$ cat config.mk
export PLATFORM = asap7
export DESIGN_NAME = q_flop_pipe
export DESIGN_NICKNAME = d
export VERILOG_FILES = /design/src/rtl/q_flop_pipe.sv
export SDC_FILE = /design/constraint.sdc
export NUM_CORES = 1
export LEC_CHECK = 0
export BUFFER_PORTS_ARGS = -buffer_cell BUFx2_ASAP7_75t_R
export CAP_MARGIN = 5
export CORE_MARGIN = 3
export CORE_UTILIZATION = 52
export CORNER = BC
export DETAILED_ROUTE_END_ITERATION = 6
export GPL_TIMING_DRIVEN = 0
export MAX_ROUTING_LAYER = M5
export PLACE_DENSITY = 0.72
export SYNTH_ARGS = -nofsm -noshare
export SYNTH_HDL_FRONTEND = slang
export SYNTH_SLANG_ARGS = --single-unit
$ cat constraint.sdc
# times in ps, capacitances in fF
create_clock -name clk -period 410 [get_ports clk]
set_clock_uncertainty 20 [all_clocks]
set_input_delay 82 -clock clk [delete_from_list [all_inputs] [get_ports clk]]
set_output_delay 82 -clock clk [all_outputs]
set_load 2 [all_outputs]
$ cat src/rtl/q_flop_pipe.sv
// rtl/q_flop_pipe.sv - multi-bit Q-flop resolver with four-phase handshake and output buffer
//
// Purpose:
//   Resolves a WIDTH-bit word from an asynchronous four-phase producer into the
//   clk domain. A word is accepted when the sampled value stays unchanged for
//   SETTLE consecutive edges, or force-resolved after MAX_WAIT edges. Resolved
//   words land in a DEPTH-entry circular buffer drained with valid/ready.
//
// Ports:
//   clk         in   rising-edge clock
//   rst         in   asynchronous active-low reset
//   in_req      in   four-phase request from the producer
//   in_data     in   producer data word, held until in_ack rises
//   in_ack      out  four-phase acknowledge (high while in ACK_WAIT)
//   out_data    out  head-of-buffer word, 0 when empty
//   out_forced  out  head word was force-resolved, 0 when empty
//   out_valid   out  buffer non-empty
//   out_ready   in   consumer takes the head word when out_valid is high
//
// Optional feature (macro Q_FLOP_STATUS_EN):
//   forced_cnt  out  saturating count of forced resolutions
//   level       out  current buffer occupancy

module q_flop_pipe #(
    parameter int WIDTH    = 8,
    parameter int DEPTH    = 4,
    parameter int SETTLE   = 2,
    parameter int MAX_WAIT = 8
) (
    input  logic                     clk,
    input  logic                     rst,
    input  logic                     in_req,
    input  logic [WIDTH-1:0]         in_data,
    output logic                     in_ack,
    output logic [WIDTH-1:0]         out_data,
    output logic                     out_forced,
    output logic                     out_valid,
    input  logic                     out_ready
`ifdef Q_FLOP_STATUS_EN
    ,
    output logic [15:0]              forced_cnt,
    output logic [$clog2(DEPTH):0]   level
`endif
);

    localparam int PW = $clog2(DEPTH);
    localparam int SW = $clog2(SETTLE + 1);
    localparam int WW = $clog2(MAX_WAIT + 1);

    localparam logic [1:0] ST_IDLE     = 2'd0;
    localparam logic [1:0] ST_RESOLVE  = 2'd1;
    localparam logic [1:0] ST_ACK_WAIT = 2'd2;

    // Counter values that mark the final RESOLVE edge for each condition:
    // the edge where the incremented counter would reach its limit.
    localparam logic [SW-1:0] STAB_LAST = SW'(SETTLE - 1);
    localparam logic [SW-1:0] STAB_ONE  = SW'(1);
    localparam logic [WW-1:0] WAIT_LAST = WW'(MAX_WAIT - 1);
    localparam logic [WW-1:0] WAIT_ONE  = WW'(1);
    localparam logic [PW:0]   PTR_ONE   = (PW + 1)'(1);
    localparam logic [PW:0]   DEPTH_C   = (PW + 1)'(DEPTH);

    // ------------------------------------------------------------------
    // Resolver state
    // ------------------------------------------------------------------
    logic [1:0]       state_q, state_d;
    logic [WIDTH-1:0] shadow_q, shadow_d;
    logic [SW-1:0]    stab_q, stab_d;
    logic [WW-1:0]    wait_q, wait_d;

    // ------------------------------------------------------------------
    // Buffer state
    // ------------------------------------------------------------------
    logic [WIDTH:0]   mem_q [DEPTH];
    logic [PW:0]      wr_ptr_q, wr_ptr_d;
    logic [PW:0]      rd_ptr_q, rd_ptr_d;
    logic [PW:0]      count;
    logic             full;
    logic             empty;
    logic             push;
    logic             pop;
    logic             settle_hit;
    logic [WIDTH:0]   push_word;
    logic [WIDTH:0]   head_word;

    // Extra pointer bit distinguishes full from empty when indices match.
    assign count = wr_ptr_q - rd_ptr_q;
    assign full  = (count == DEPTH_C);
    assign empty = (wr_ptr_q == rd_ptr_q);
    assign pop   = out_valid && out_ready;

    // ------------------------------------------------------------------
    // Next-state logic
    // ------------------------------------------------------------------
    always_comb begin
        state_d    = state_q;
        shadow_d   = shadow_q;
        stab_d     = stab_q;
        wait_d     = wait_q;
        push       = 1'b0;
        push_word  = '0;
        settle_hit = 1'b0;

        case (state_q)
            ST_IDLE: begin
                // Occupancy is only checked here, so once a word is in
                // RESOLVE there is always a slot reserved for it.
                if (in_req && !full) begin
                    shadow_d = in_data;
                    stab_d   = '0;
                    wait_d   = '0;
                    state_d  = ST_RESOLVE;
                end
            end

            ST_RESOLVE: begin
                wait_d = wait_q + WAIT_ONE;
                if (in_data == shadow_q) begin
                    stab_d = stab_q + STAB_ONE;
                    if (stab_q == STAB_LAST) begin
                        settle_hit = 1'b1;
                    end
                end else begin
                    shadow_d = in_data;
                    stab_d   = '0;
                end

                // Settling wins over timeout when both land on one edge.
                if (settle_hit) begin
                    push      = 1'b1;
                    push_word = {1'b0, shadow_q};
                    state_d   = ST_ACK_WAIT;
                end else if (wait_q == WAIT_LAST) begin
                    // Forced word carries the most recent sample.
                    push      = 1'b1;
                    push_word = {1'b1, shadow_d};
                    state_d   = ST_ACK_WAIT;
                end
            end

            ST_ACK_WAIT: begin
                if (!in_req) begin
                    state_d = ST_IDLE;
                end
            end

            default: begin
                state_d = ST_IDLE;
            end
        endcase
    end

    always_comb begin
        wr_ptr_d = wr_ptr_q;
        rd_ptr_d = rd_ptr_q;
        if (push) begin
            wr_ptr_d = wr_ptr_q + PTR_ONE;
        end
        if (pop) begin
            rd_ptr_d = rd_ptr_q + PTR_ONE;
        end
    end

    // ------------------------------------------------------------------
    // Registers
    // ------------------------------------------------------------------
    always_ff @(posedge clk or negedge rst) begin
        if (!rst) begin
            state_q  <= ST_IDLE;
            shadow_q <= '0;
            stab_q   <= '0;
            wait_q   <= '0;
            wr_ptr_q <= '0;
            rd_ptr_q <= '0;
        end else begin
            state_q  <= state_d;
            shadow_q <= shadow_d;
            stab_q   <= stab_d;
            wait_q   <= wait_d;
            wr_ptr_q <= wr_ptr_d;
            rd_ptr_q <= rd_ptr_d;
        end
    end

    // Storage needs no reset: outputs are masked while the buffer is empty.
    always_ff @(posedge clk) begin
        if (push) begin
            mem_q[wr_ptr_q[PW-1:0]] <= push_word;
        end
    end

    // ------------------------------------------------------------------
    // Outputs
    // ------------------------------------------------------------------
    assign head_word  = mem_q[rd_ptr_q[PW-1:0]];
    assign in_ack     = (state_q == ST_ACK_WAIT);
    assign out_valid  = !empty;
    assign out_data   = empty ? '0 : head_word[WIDTH-1:0];
    assign out_forced = empty ? 1'b0 : head_word[WIDTH];

`ifdef Q_FLOP_STATUS_EN
    logic [15:0] forced_cnt_q, forced_cnt_d;

    always_comb begin
        forced_cnt_d = forced_cnt_q;
        if (push && push_word[WIDTH] && (forced_cnt_q != 16'hFFFF)) begin
            forced_cnt_d = forced_cnt_q + 16'd1;
        end
    end

    always_ff @(posedge clk or negedge rst) begin
        if (!rst) begin
            forced_cnt_q <= '0;
        end else begin
            forced_cnt_q <= forced_cnt_d;
        end
    end

    assign forced_cnt = forced_cnt_q;
    assign level      = count;
`endif

endmodule

==> run metrics, run 1 <==
total CTS buffers 9; worst path buffer plus inverter count 3; Layout Nets 389; sw power 0.000397 W; flop2flop setup slack 122 ps; ranking of synthesized cells by area DFFHQNx1 24%, DFFASRHQNx1 19%, NAND2x1 12%; leakage 29.9 nW; Hold Path End wait_q[3]; initial DRC count 42; GRT Total Usage 5.67%; largest net degree at the start of global routing 23; ANT nets after route 0; Pre-antenna DRT Iters 3; Ys Warns 1; Rel. slew slack 68.0%; register share of total power 36.5%; Synth Register Bits 58; width of the die 15.2 um; final wirelength 808 um; Final setup viols 0; status completed; core area 81.8 um^2; Starting Density 54.0%; clk buf depth 2; Cell variety after synth 29; vias in the first global route 2733; Switching Fraction 37.3%; Sink Count 58; worst skew pair latency 47 ps; path depth of the worst reg2reg path 7; post-CTS setup buffer count 0; hold path cells 1; reg2reg end wr_ptr_q[2]; max-slew violations 0; Tcrit/Tclk final 80.7%; Worst Hold Launch wait_q[3]; Int Power 0.000666 W; Least-Margin Pin Slew 103 ps; Critical Path, Cell by Cell BUFx2 > XNOR2x2 > NAND2x1 > OR2x2 > BUFx2 > OA21x2 > BUFx2; post-CTS sizing 0; post-DP HPWL 602 um; CP Launch Type flop; drt wl/cell 1.80 um; Logic pwr share 49.1%; FP Rows 33; CP endpoint kind primary output; first-pass GRT wire length 1310 um; GRT overflow 0; Fmax 3020 MHz; IO buf count 22; DRC 0; Cells after Synth 323; Power, Total 0.00106 W; Die Y 15.2 um; Max Cap Viol 0; IR drop worst, VDD 5.56 mV; Avg Synthesized Cell Area 0.137 um^2; antenna cells 0; Crit Path Class reg2out; setup TNS 0 ps; CTS Hold Bufs 0; Top-Level Pins 23; share of layout cells above drive strength 1 35.3%; H-tree level count 3; arrival time at the worst endpoint 229 ps; crit-path leading delay family buffers and inverters; CP Data Required Time 308 ps; Area Growth Syn to Fin 13.5%; min-delay worst type reg2reg; Fillers 487; Die Footprint 232 um^2; Placer Congestion 0.589; Post-Syn Area 44.2 um^2; Final Hold Fails 0; Slowest-stage cell, CP DFFASRHQNx1; crit-path most repeated cell BUFx2; CP peak stage delay 41 ps; Clock Power Share 14.4%; Clock transition at path regs 23 ps; CP max FO 10; top cell type's share of synthesized area 23.8%; pwr dens 21200 nW/um^2; min Tclk post-route 331 ps; leading area contributor after synthesis DFFHQNx1; Root Buffer BUFx2; CTS tree done; via/cell ratio 6.47; FF-to-FF Start shadow_q[5]; sequential share of the synthesized area 42.6%; via count 2900; RSZ-0062 raised after global routing no
==> registers in the layout (all words and copies together), names as in the netlist <==
signal    count
mem_q        36
rd_ptr_q      3
shadow_q      8
stab_q        2
state_q       2
wait_q        4
wr_ptr_q      3
==> power groups by stage <==
stage	Sequential, W	Combinational (W)	Clock [W]
after floorplan	0.000391	0.000441	0
after global placement	0.000396	0.000521	0
after detailed placement	0.000397	0.000525	0
after CTS	0.000389	0.000526	0.000153
after global routing	0.000394	0.000548	0.000160
final	0.000388	0.000522	0.000153
==> cells in the final DEF, fill, tap and decap left out, drive strengths merged, types with 2 or more instances in the layout <==
cell type	count
AND2	3
AND3	2
AND4	3
AO21	23
AOI21	5
AOI22	8
BUF	57
DFFASRHQN	22
DFFHQN	36
INV	27
NAND2	60
NOR2	22
OA21	38
OA211	18
OAI21	7
OR2	5
OR3	2
TIEHI	22
XNOR2	11
XOR2	5
==> kinds of logic (layout without fill, tap and decap cells) <==
group,after synthesis,in the layout,share of synthesized area [%]
simple gates,102,102,20.8
compound gates,100,100,24.3
flops,58,58,42.6
buf+inv,46,84,6.20
xor+xnor,16,16,5.94
other cells,1,22,0.0990
==> worst register-to-register path, delay by kind of cell, from the launching register on <==
family | cells | stage delay [ps]
flops | 1 | 56
xor+xnor | 2 | 47
simple gates | 2 | 61
compound gates | 1 | 47
buf+inv | 2 | 47
==> stage by stage <==
stage	std cells	hold slack, ps	worst slack [ps]	utilization [%]	instance area (um^2)
floorplan	344	17.2	115	-	45.1
global placement	432	18.1	84.0	59.4	48.6
detailed placement	432	18.7	82.6	59.4	48.6
CTS	448	18.8	78.8	61.3	50.1
global route	448	19.8	69.3	61.3	50.1
finish	448	19.0	79.2	61.3	50.1
==> final cells by class <==
cell class	count	area [um^2]	area share (%)
clock buffer	15	1.43	2.85
multi-input combinational	218	22.6	45.0
tie	22	0.962	1.92
tap	66	1.92	3.84
inverter	26	1.14	2.27
timing repair buffer	22	1.60	3.20
sequential	58	18.8	37.6
buffer	20	1.60	3.20
clock inverter	1	0.0729	0.145
==> synth_stat cells <==
cell and n:
NAND2x1 60, OA21x2 38, DFFHQNx1 36, INVx1 26
AO21x1 22, DFFASRHQNx1 22, NOR2x1 22, BUFx2 18
OA211x2 18, AOI22x1 8, OAI21x1 7, XNOR2x2 7
AOI21x1 5, OR2x2 5, XOR2x2 5, XNOR2x1 4
AND2x2 3, AND4x1 3, AND3x1 2, BUFx6f 2
OR3x1 2, AND5x1 1, AO21x2 1, AOI211x1 1
NAND3x1 1, NOR3x1 1, OR4x1 1, OR5x1 1
TIEHIx1 1
==> metal layers <==
layer / global-route usage, % / vias up / wire length (um)
M1: - / 1154 / -
M2: 9.44 / 1611 / 332
M3: 8.53 / 108 / 392
M4: 1.53 / 27 / 53
M5: 1.70 / 0 / 30
M6: - / 0 / 0
M7: - / - / 0
==> worst max path at each step <==
stage	start	end	slack, ps	cells after the start
global placement	in_data[7]	wr_ptr_q[2]	84	8
detailed placement	in_data[7]	wr_ptr_q[2]	83	8
finish	wr_ptr_q[0]	out_data[6]	79	7
floorplan	in_data[5]	wr_ptr_q[2]	115	7
global route	wr_ptr_q[0]	out_data[6]	69	7
CTS	wr_ptr_q[0]	out_data[5]	79	7
No activity file was read; power rests on OpenSTA's default activity.
==> inputs of run 2 (changes only) <==
--- a/config.mk
+++ b/config.mk
@@ -13,7 +13,7 @@
 export DETAILED_ROUTE_END_ITERATION = 6
 export GPL_TIMING_DRIVEN = 0
 export MAX_ROUTING_LAYER = M5
-export PLACE_DENSITY = 0.72
+export PLACE_DENSITY = 0.75
 export SYNTH_ARGS = -nofsm -noshare
 export SYNTH_HDL_FRONTEND = slang
 export SYNTH_SLANG_ARGS = --single-unit
==> constraint.sdc (replaced) <==
# times in ps, capacitances in fF
create_clock -name clk -period 280 [get_ports clk]
set_clock_uncertainty 20 [all_clocks]
set_input_delay 56 -clock clk [delete_from_list [all_inputs] [get_ports clk]]
set_output_delay 56 -clock clk [all_outputs]
set_load 2 [all_outputs]
==> run metrics, run 2 (synthesized netlist as in run 1, its figures left out) <==
Tcrit/Tclk final 100%; Final setup viols 0 (unchanged); M2 Usage GRT 9.84% (+0.40 points); Layout Nets 395 (+1.5%); Final Hold Fails 0 (unchanged); RSZ-0062 raised after global routing yes; pwr dens 34200 nW/um^2 (+61%); via/cell ratio 6.43 (-0.68%); setup TNS 0 ps (unchanged); Root Buffer BUFx2; Die Footprint 232 um^2 (unchanged); CP endpoint kind primary output; Crit Path Class reg2out; final instance area 52.5 um^2 (+4.7%); IR drop worst, VDD 9.12 mV (+64%); Rel. slew slack 75.8% (+7.9 points); DRC 0 (unchanged); width of the die 15.2 um (unchanged); first-pass GRT wire length 1360 um (+4.1%); GRT overflow 0 (unchanged); status completed; Max Cap Viol 0 (unchanged); GRT Max-Usage Layer M2; arrival time at the worst endpoint 204 ps (-25 ps); CP Launch Type flop; Slowest-stage cell, CP DFFASRHQNx1; leakage 32.6 nW (+9.1%); drt wl/cell 1.80 um (-0.22%); core area 81.8 um^2 (unchanged); FP Rows 33 (unchanged); Critical Path, Cell by Cell BUFx3 > XNOR2x2 > NAND2x2 > OR2x6 > OA21x2 > BUFx6f; CP Data Required Time 204 ps (-104 ps); total CTS buffers 9 (unchanged); min Tclk post-route 280 ps; ANT nets after route 0 (unchanged); Fillers 449 (-7.8%); Area Growth Syn to Fin 18.8%; most frequent cells in the layout 59 x NAND2x1, 38 x OA21x2, 36 x DFFHQNx1; commonest non-fill, non-tap cell in the layout NAND2x1; via count 2919 (+0.66%); Min Hold Slack 2.31 ps (-16.7 ps); max-slew violations 0 (unchanged); Sink Count 58 (unchanged); largest net degree at the start of global routing 23 (unchanged); Least-Margin Pin Slew 77.4 ps (-25.2 ps); CTS tree done; worst path buffer plus inverter count 2 (-1); CP max FO 6 (-4); clk buf depth 2 (unchanged); min-delay worst type in2reg; GR Util M3 9.05% (+0.52 points); H-tree level count 3 (unchanged); antenna cells 0 (unchanged); Fmax 3570 MHz; IO buf count 22 (unchanged); post-DP HPWL 600 um (-0.27%); worst skew pair latency 45 ps (about the same); Pre-antenna DRT Iters 4 (+1); GRT Total Usage 5.89% (+0.22 points); initial DRC count 39 (-7.1%); GRT M4 Usage 1.63% (+0.10 points); vias in the first global route 2866 (+4.9%); Die Y 15.2 um (unchanged); Placer Congestion 0.570 (-3.3%); Post-DP Area 48.6 um^2 (unchanged); Clock transition at path regs 25 ps (+2 ps); share of layout cells above drive strength 1 36.9% (+1.5 points); flip-flop count of the largest register, all copies and words added 36 (unchanged); Starting Density 54.0% (unchanged); crit-path leading delay family flip-flops; CP peak stage delay 49 ps (+8 ps); final wirelength 817 um (+1.1%); Top-Level Pins 23 (unchanged)
==> run 2: changes by cell type in the layout (fill, tap and decap cells not counted), sizes merged <==
cell | previous run | this run
BUF | 57 | 61
INV | 27 | 28
OR2 | 5 | 6
==> run 2: final cells by class <==
class / instances / area [um^2] / area share, %
repair buffers: 31 / 2.74 / 5.22
flip-flops and latches: 58 / 18.8 / 35.9
clock buffers: 14 / 2.32 / 4.42
plain buffers: 16 / 1.52 / 2.89
tie cells: 22 / 0.962 / 1.83
multi-input cells: 219 / 22.9 / 43.6
clock inverters: 2 / 0.175 / 0.333
inverters: 26 / 1.15 / 2.19
well taps: 66 / 1.92 / 3.67
==> run 2: metrics by stage <==
stage	instances	setup slack, ps	util, %	power, W
4_1_cts	454	-0.504	63.7	0.00176
5_1_grt	454	-7.70	64.2	0.00186
3_3_place_gp	432	-20.2	59.4	0.00134
6_report	454	0.113	64.2	0.00179
2_1_floorplan	344	9.81	-	0.00122
3_5_place_dp	432	-21.3	59.4	0.00135
==> run 2: worst min-delay path, delay by kind of cell <==
family	cells	cell delay, ps
buffers and inverters	1	12
AO/OA/AOI/OAI	1	8
AND/OR/NAND/NOR	1	6
==> run 2: worst paths after layout <==
kind	end	from	slack (ps)	cells past startpoint
max	out_data[3]	rd_ptr_q[1]	0.1	6
min	rd_ptr_q[0]	out_ready	2	3
max reg2reg	mem_q[1][7]	shadow_q[2]	14	8
min reg2reg	wait_q[3]	wait_q[3]	19	1
max in group asynchronous	stab_q[0]	rst	212	2
min in group asynchronous	wait_q[2]	rst	9	2
==> run 2: power breakdown <==
part / total (W) / internal, W / switching (W) / leakage, nW
Clock: 0.000351 / 0.000222 / 0.000129 / 2.21
Combinational: 0.000878 / 0.000483 / 0.000395 / 21.9
Sequential: 0.000565 / 0.000469 / 0.0000957 / 8.45
==> run 2: timing repair <==
action / CTS / global route
setup buffers: 6 / 2
pin swaps: 2 / 2
setup endpoints to repair: 16 / 13
hold endpoints to repair: 15 / 0
gates cloned: 1 / 0
gates resized for setup: 13 / 13
hold buffers: 1 / 0
==> run 2: routing by layer <==
metal	wire, um	share of wire [%]
M5	25	3.1
M2	327	40
M7	0	0
M6	0	0
M4	61	7.5
M3	402	49
==> inputs of run 3 (changes only) <==
--- a/config.mk
+++ b/config.mk
@@ -7,13 +7,15 @@
 export LEC_CHECK = 0
 export BUFFER_PORTS_ARGS = -buffer_cell BUFx2_ASAP7_75t_R
 export CAP_MARGIN = 5
+export CELL_PAD_IN_SITES_DETAIL_PLACEMENT = 1
+export CELL_PAD_IN_SITES_GLOBAL_PLACEMENT = 2
 export CORE_MARGIN = 3
-export CORE_UTILIZATION = 52
+export CORE_UTILIZATION = 37
 export CORNER = BC
 export DETAILED_ROUTE_END_ITERATION = 6
 export GPL_TIMING_DRIVEN = 0
 export MAX_ROUTING_LAYER = M5
-export PLACE_DENSITY = 0.75
+export PLACE_DENSITY_LB_ADDON = 0.1
 export SYNTH_ARGS = -nofsm -noshare
 export SYNTH_HDL_FRONTEND = slang
 export SYNTH_SLANG_ARGS = --single-unit
==> run metrics, run 3 (synthesized netlist as in run 1, its figures left out) <==
FP Rows 39 (+18%); commonest non-fill, non-tap cell in the layout NAND2x1; CTS tree done; Slowest-stage cell, CP DFFASRHQNx1; Die Footprint 286 um^2 (+24%); CP max FO 5 (-1); GRT Total Usage 5.34% (-0.55 points); width of the die 16.9 um (+11%); status completed; CP Data Required Time 204 ps (about the same); Die Y 16.9 um (+11%); Crit Path Class reg2out; area occupied by registers 18.8 um^2 (unchanged); drt wl/cell 1.99 um (+10%); IR drop worst, VDD 14.0 mV (+53%); sw power 0.000620 W (about the same); antenna cells 0 (unchanged); final wirelength 940 um (+15%); RSZ-0062 raised after global routing yes; Sink Count 58 (unchanged); Area Growth Syn to Fin 19.0%; worst skew pair latency 45 ps (about the same); Fmax 3620 MHz (+1.4%); Int Power 0.00110 W (-6.5%); CP peak stage delay 47 ps (-2 ps); final cell count without fillers 473 (+4.2%); leakage 32.2 nW (-1.2%); Critical Path, Cell by Cell BUFx3 > XNOR2x2 > NAND2x2 > OR2x6 > OA21x2 > BUFx6f; first-pass GRT wire length 1490 um (+8.9%); dpl cells 444 (+2.8%); flip-flop count of the largest register, all copies and words added 36 (unchanged); CP endpoint kind primary output; Layout Utilization 46.0% (-18 points); flop2flop setup slack 13 ps (about the same); via count 2965 (+1.6%); Logic pwr share 53.7% (+4.7 points); Final setup viols 0 (unchanged); pwr dens 32700 nW/um^2 (-4.4%); DRC 0 (unchanged); min-delay worst type in2reg; Rel. slew slack 75.0% (-0.79 points); IO buf count 22 (unchanged); ANT nets after route 0 (unchanged); CP Launch Type flop; max-slew violations 0 (unchanged); Root Buffer BUFx4; min Tclk post-route 276 ps (-3.89 ps); Fillers 783 (+74%); footprint of the multi-input gates 22.9 um^2 (unchanged); initial DRC count 109 (+180%); Placer Congestion 0.579 (+1.5%); Switching Fraction 36.1% (+1.5 points); share of layout cells above drive strength 1 37.7% (+0.87 points); post-DP HPWL 683 um (+14%); Pre-antenna DRT Iters 2 (-2); GRT overflow 0 (unchanged); Least-Margin Pin Slew 79.9 ps (+2.51 ps); clk buf depth 2 (unchanged); Final Hold Fails 0 (unchanged); register share of total power 32.9% (+1.4 points); Clock transition at path regs 15 ps (-10 ps); setup slack after layout 4.01 ps (+3.89 ps); Layout Nets 403 (+2.0%); largest net degree at the start of global routing 23 (unchanged); Max Cap Viol 0 (unchanged); Setup WS pre-CTS -23.4 ps (-2.02 ps); Starting Density 38.7% (-15 points); total CTS buffers 9 (unchanged); arrival time at the worst endpoint 200 ps (-4 ps); vias in the first global route 2861 (-0.17%); Clock Power Share 13.4% (-6.1 points); hold path cells 3 (unchanged); via/cell ratio 6.27 (-2.5%); most frequent cells in the layout 59 x NAND2x1, 38 x OA21x2, 36 x DFFHQNx1; H-tree level count 3 (unchanged); core area 114 um^2 (+40%); Tcrit/Tclk final 98.6% (-1.4 points); Top-Level Pins 23 (unchanged); path depth of the worst reg2reg path 8 (unchanged)
==> run 3: path summary, 6_finish.rpt <==
| check | startpoint | end |
|---|---|---|
| worst min register to register | wait_q[3] | wait_q[3] |
| worst max-delay path | rd_ptr_q[0] | out_data[6] |
| max in group asynchronous | rst | shadow_q[3] |
| worst min-delay path | out_ready | rd_ptr_q[0] |
| min in group asynchronous | rst | wait_q[1] |
| worst max register to register | shadow_q[2] | mem_q[2][7] |
==> run 3: repair_timing <==
| action | 4_1_cts | 5_1_grt |
|---|---|---|
| gates resized for setup | 11 | 16 |
| pin swaps | 2 | 4 |
| setup buffers | 9 | 6 |
| gates cloned | 0 | 1 |
| endpoints found under the hold margin | 0 | 1 |
| hold buffers | 0 | 1 |
| setup endpoints to repair | 16 | 14 |
==> run 3: area by class of cell <==
class	count	share of cell area, %
multi-input combinational	219	43.5
timing repair buffer	38	6.30
tap	78	4.33
sequential	58	35.8
inverter	26	2.16
buffer	17	3.16
clock buffer	13	2.61
clock inverter	2	0.277
tie	22	1.83
==> run 3: worst max-delay path: cells and delay by family, from the launching register on <==
family,cells,cell delay [ps]
AO/OA/AOI/OAI,1,18
XOR/XNOR,1,28
buffers and inverters,2,29
flip-flops,1,47
AND/OR/NAND/NOR,2,30
==> run 3: through the flow <==
stage	power, W	hold slack [ps]	instance area (um^2)	TNS [ps]
floorplan	0.00122	17.2	45.1	0
global placement	0.00136	18.0	49.0	-394
detailed placement	0.00136	18.5	49.0	-405
CTS	0.00165	0.895	51.6	0
global route	0.00179	2.72	52.6	-22.1
finish	0.00172	4.10	52.6	0
==> run 3: power groups by stage <==
stage	clock, W	combinational, W	sequential (W)
3_5_place_dp	0	0.000781	0.000582
3_3_place_gp	0	0.000774	0.000581
4_1_cts	0.000235	0.000848	0.000566
5_1_grt	0.000244	0.000970	0.000572
2_1_floorplan	0	0.000645	0.000572
6_report	0.000231	0.000922	0.000565
==> run 3: per-layer routing <==
layer	part of all wire (%)	wire length (um)	vias to the layer above	global-route usage, %
M7	0	0	-	-
M6	0	0	0	-
M5	2.9	27	0	1.41
M4	4.6	43	27	1.35
M3	49	463	63	8.29
M2	43	406	1695	8.84
M1	-	-	1180	-
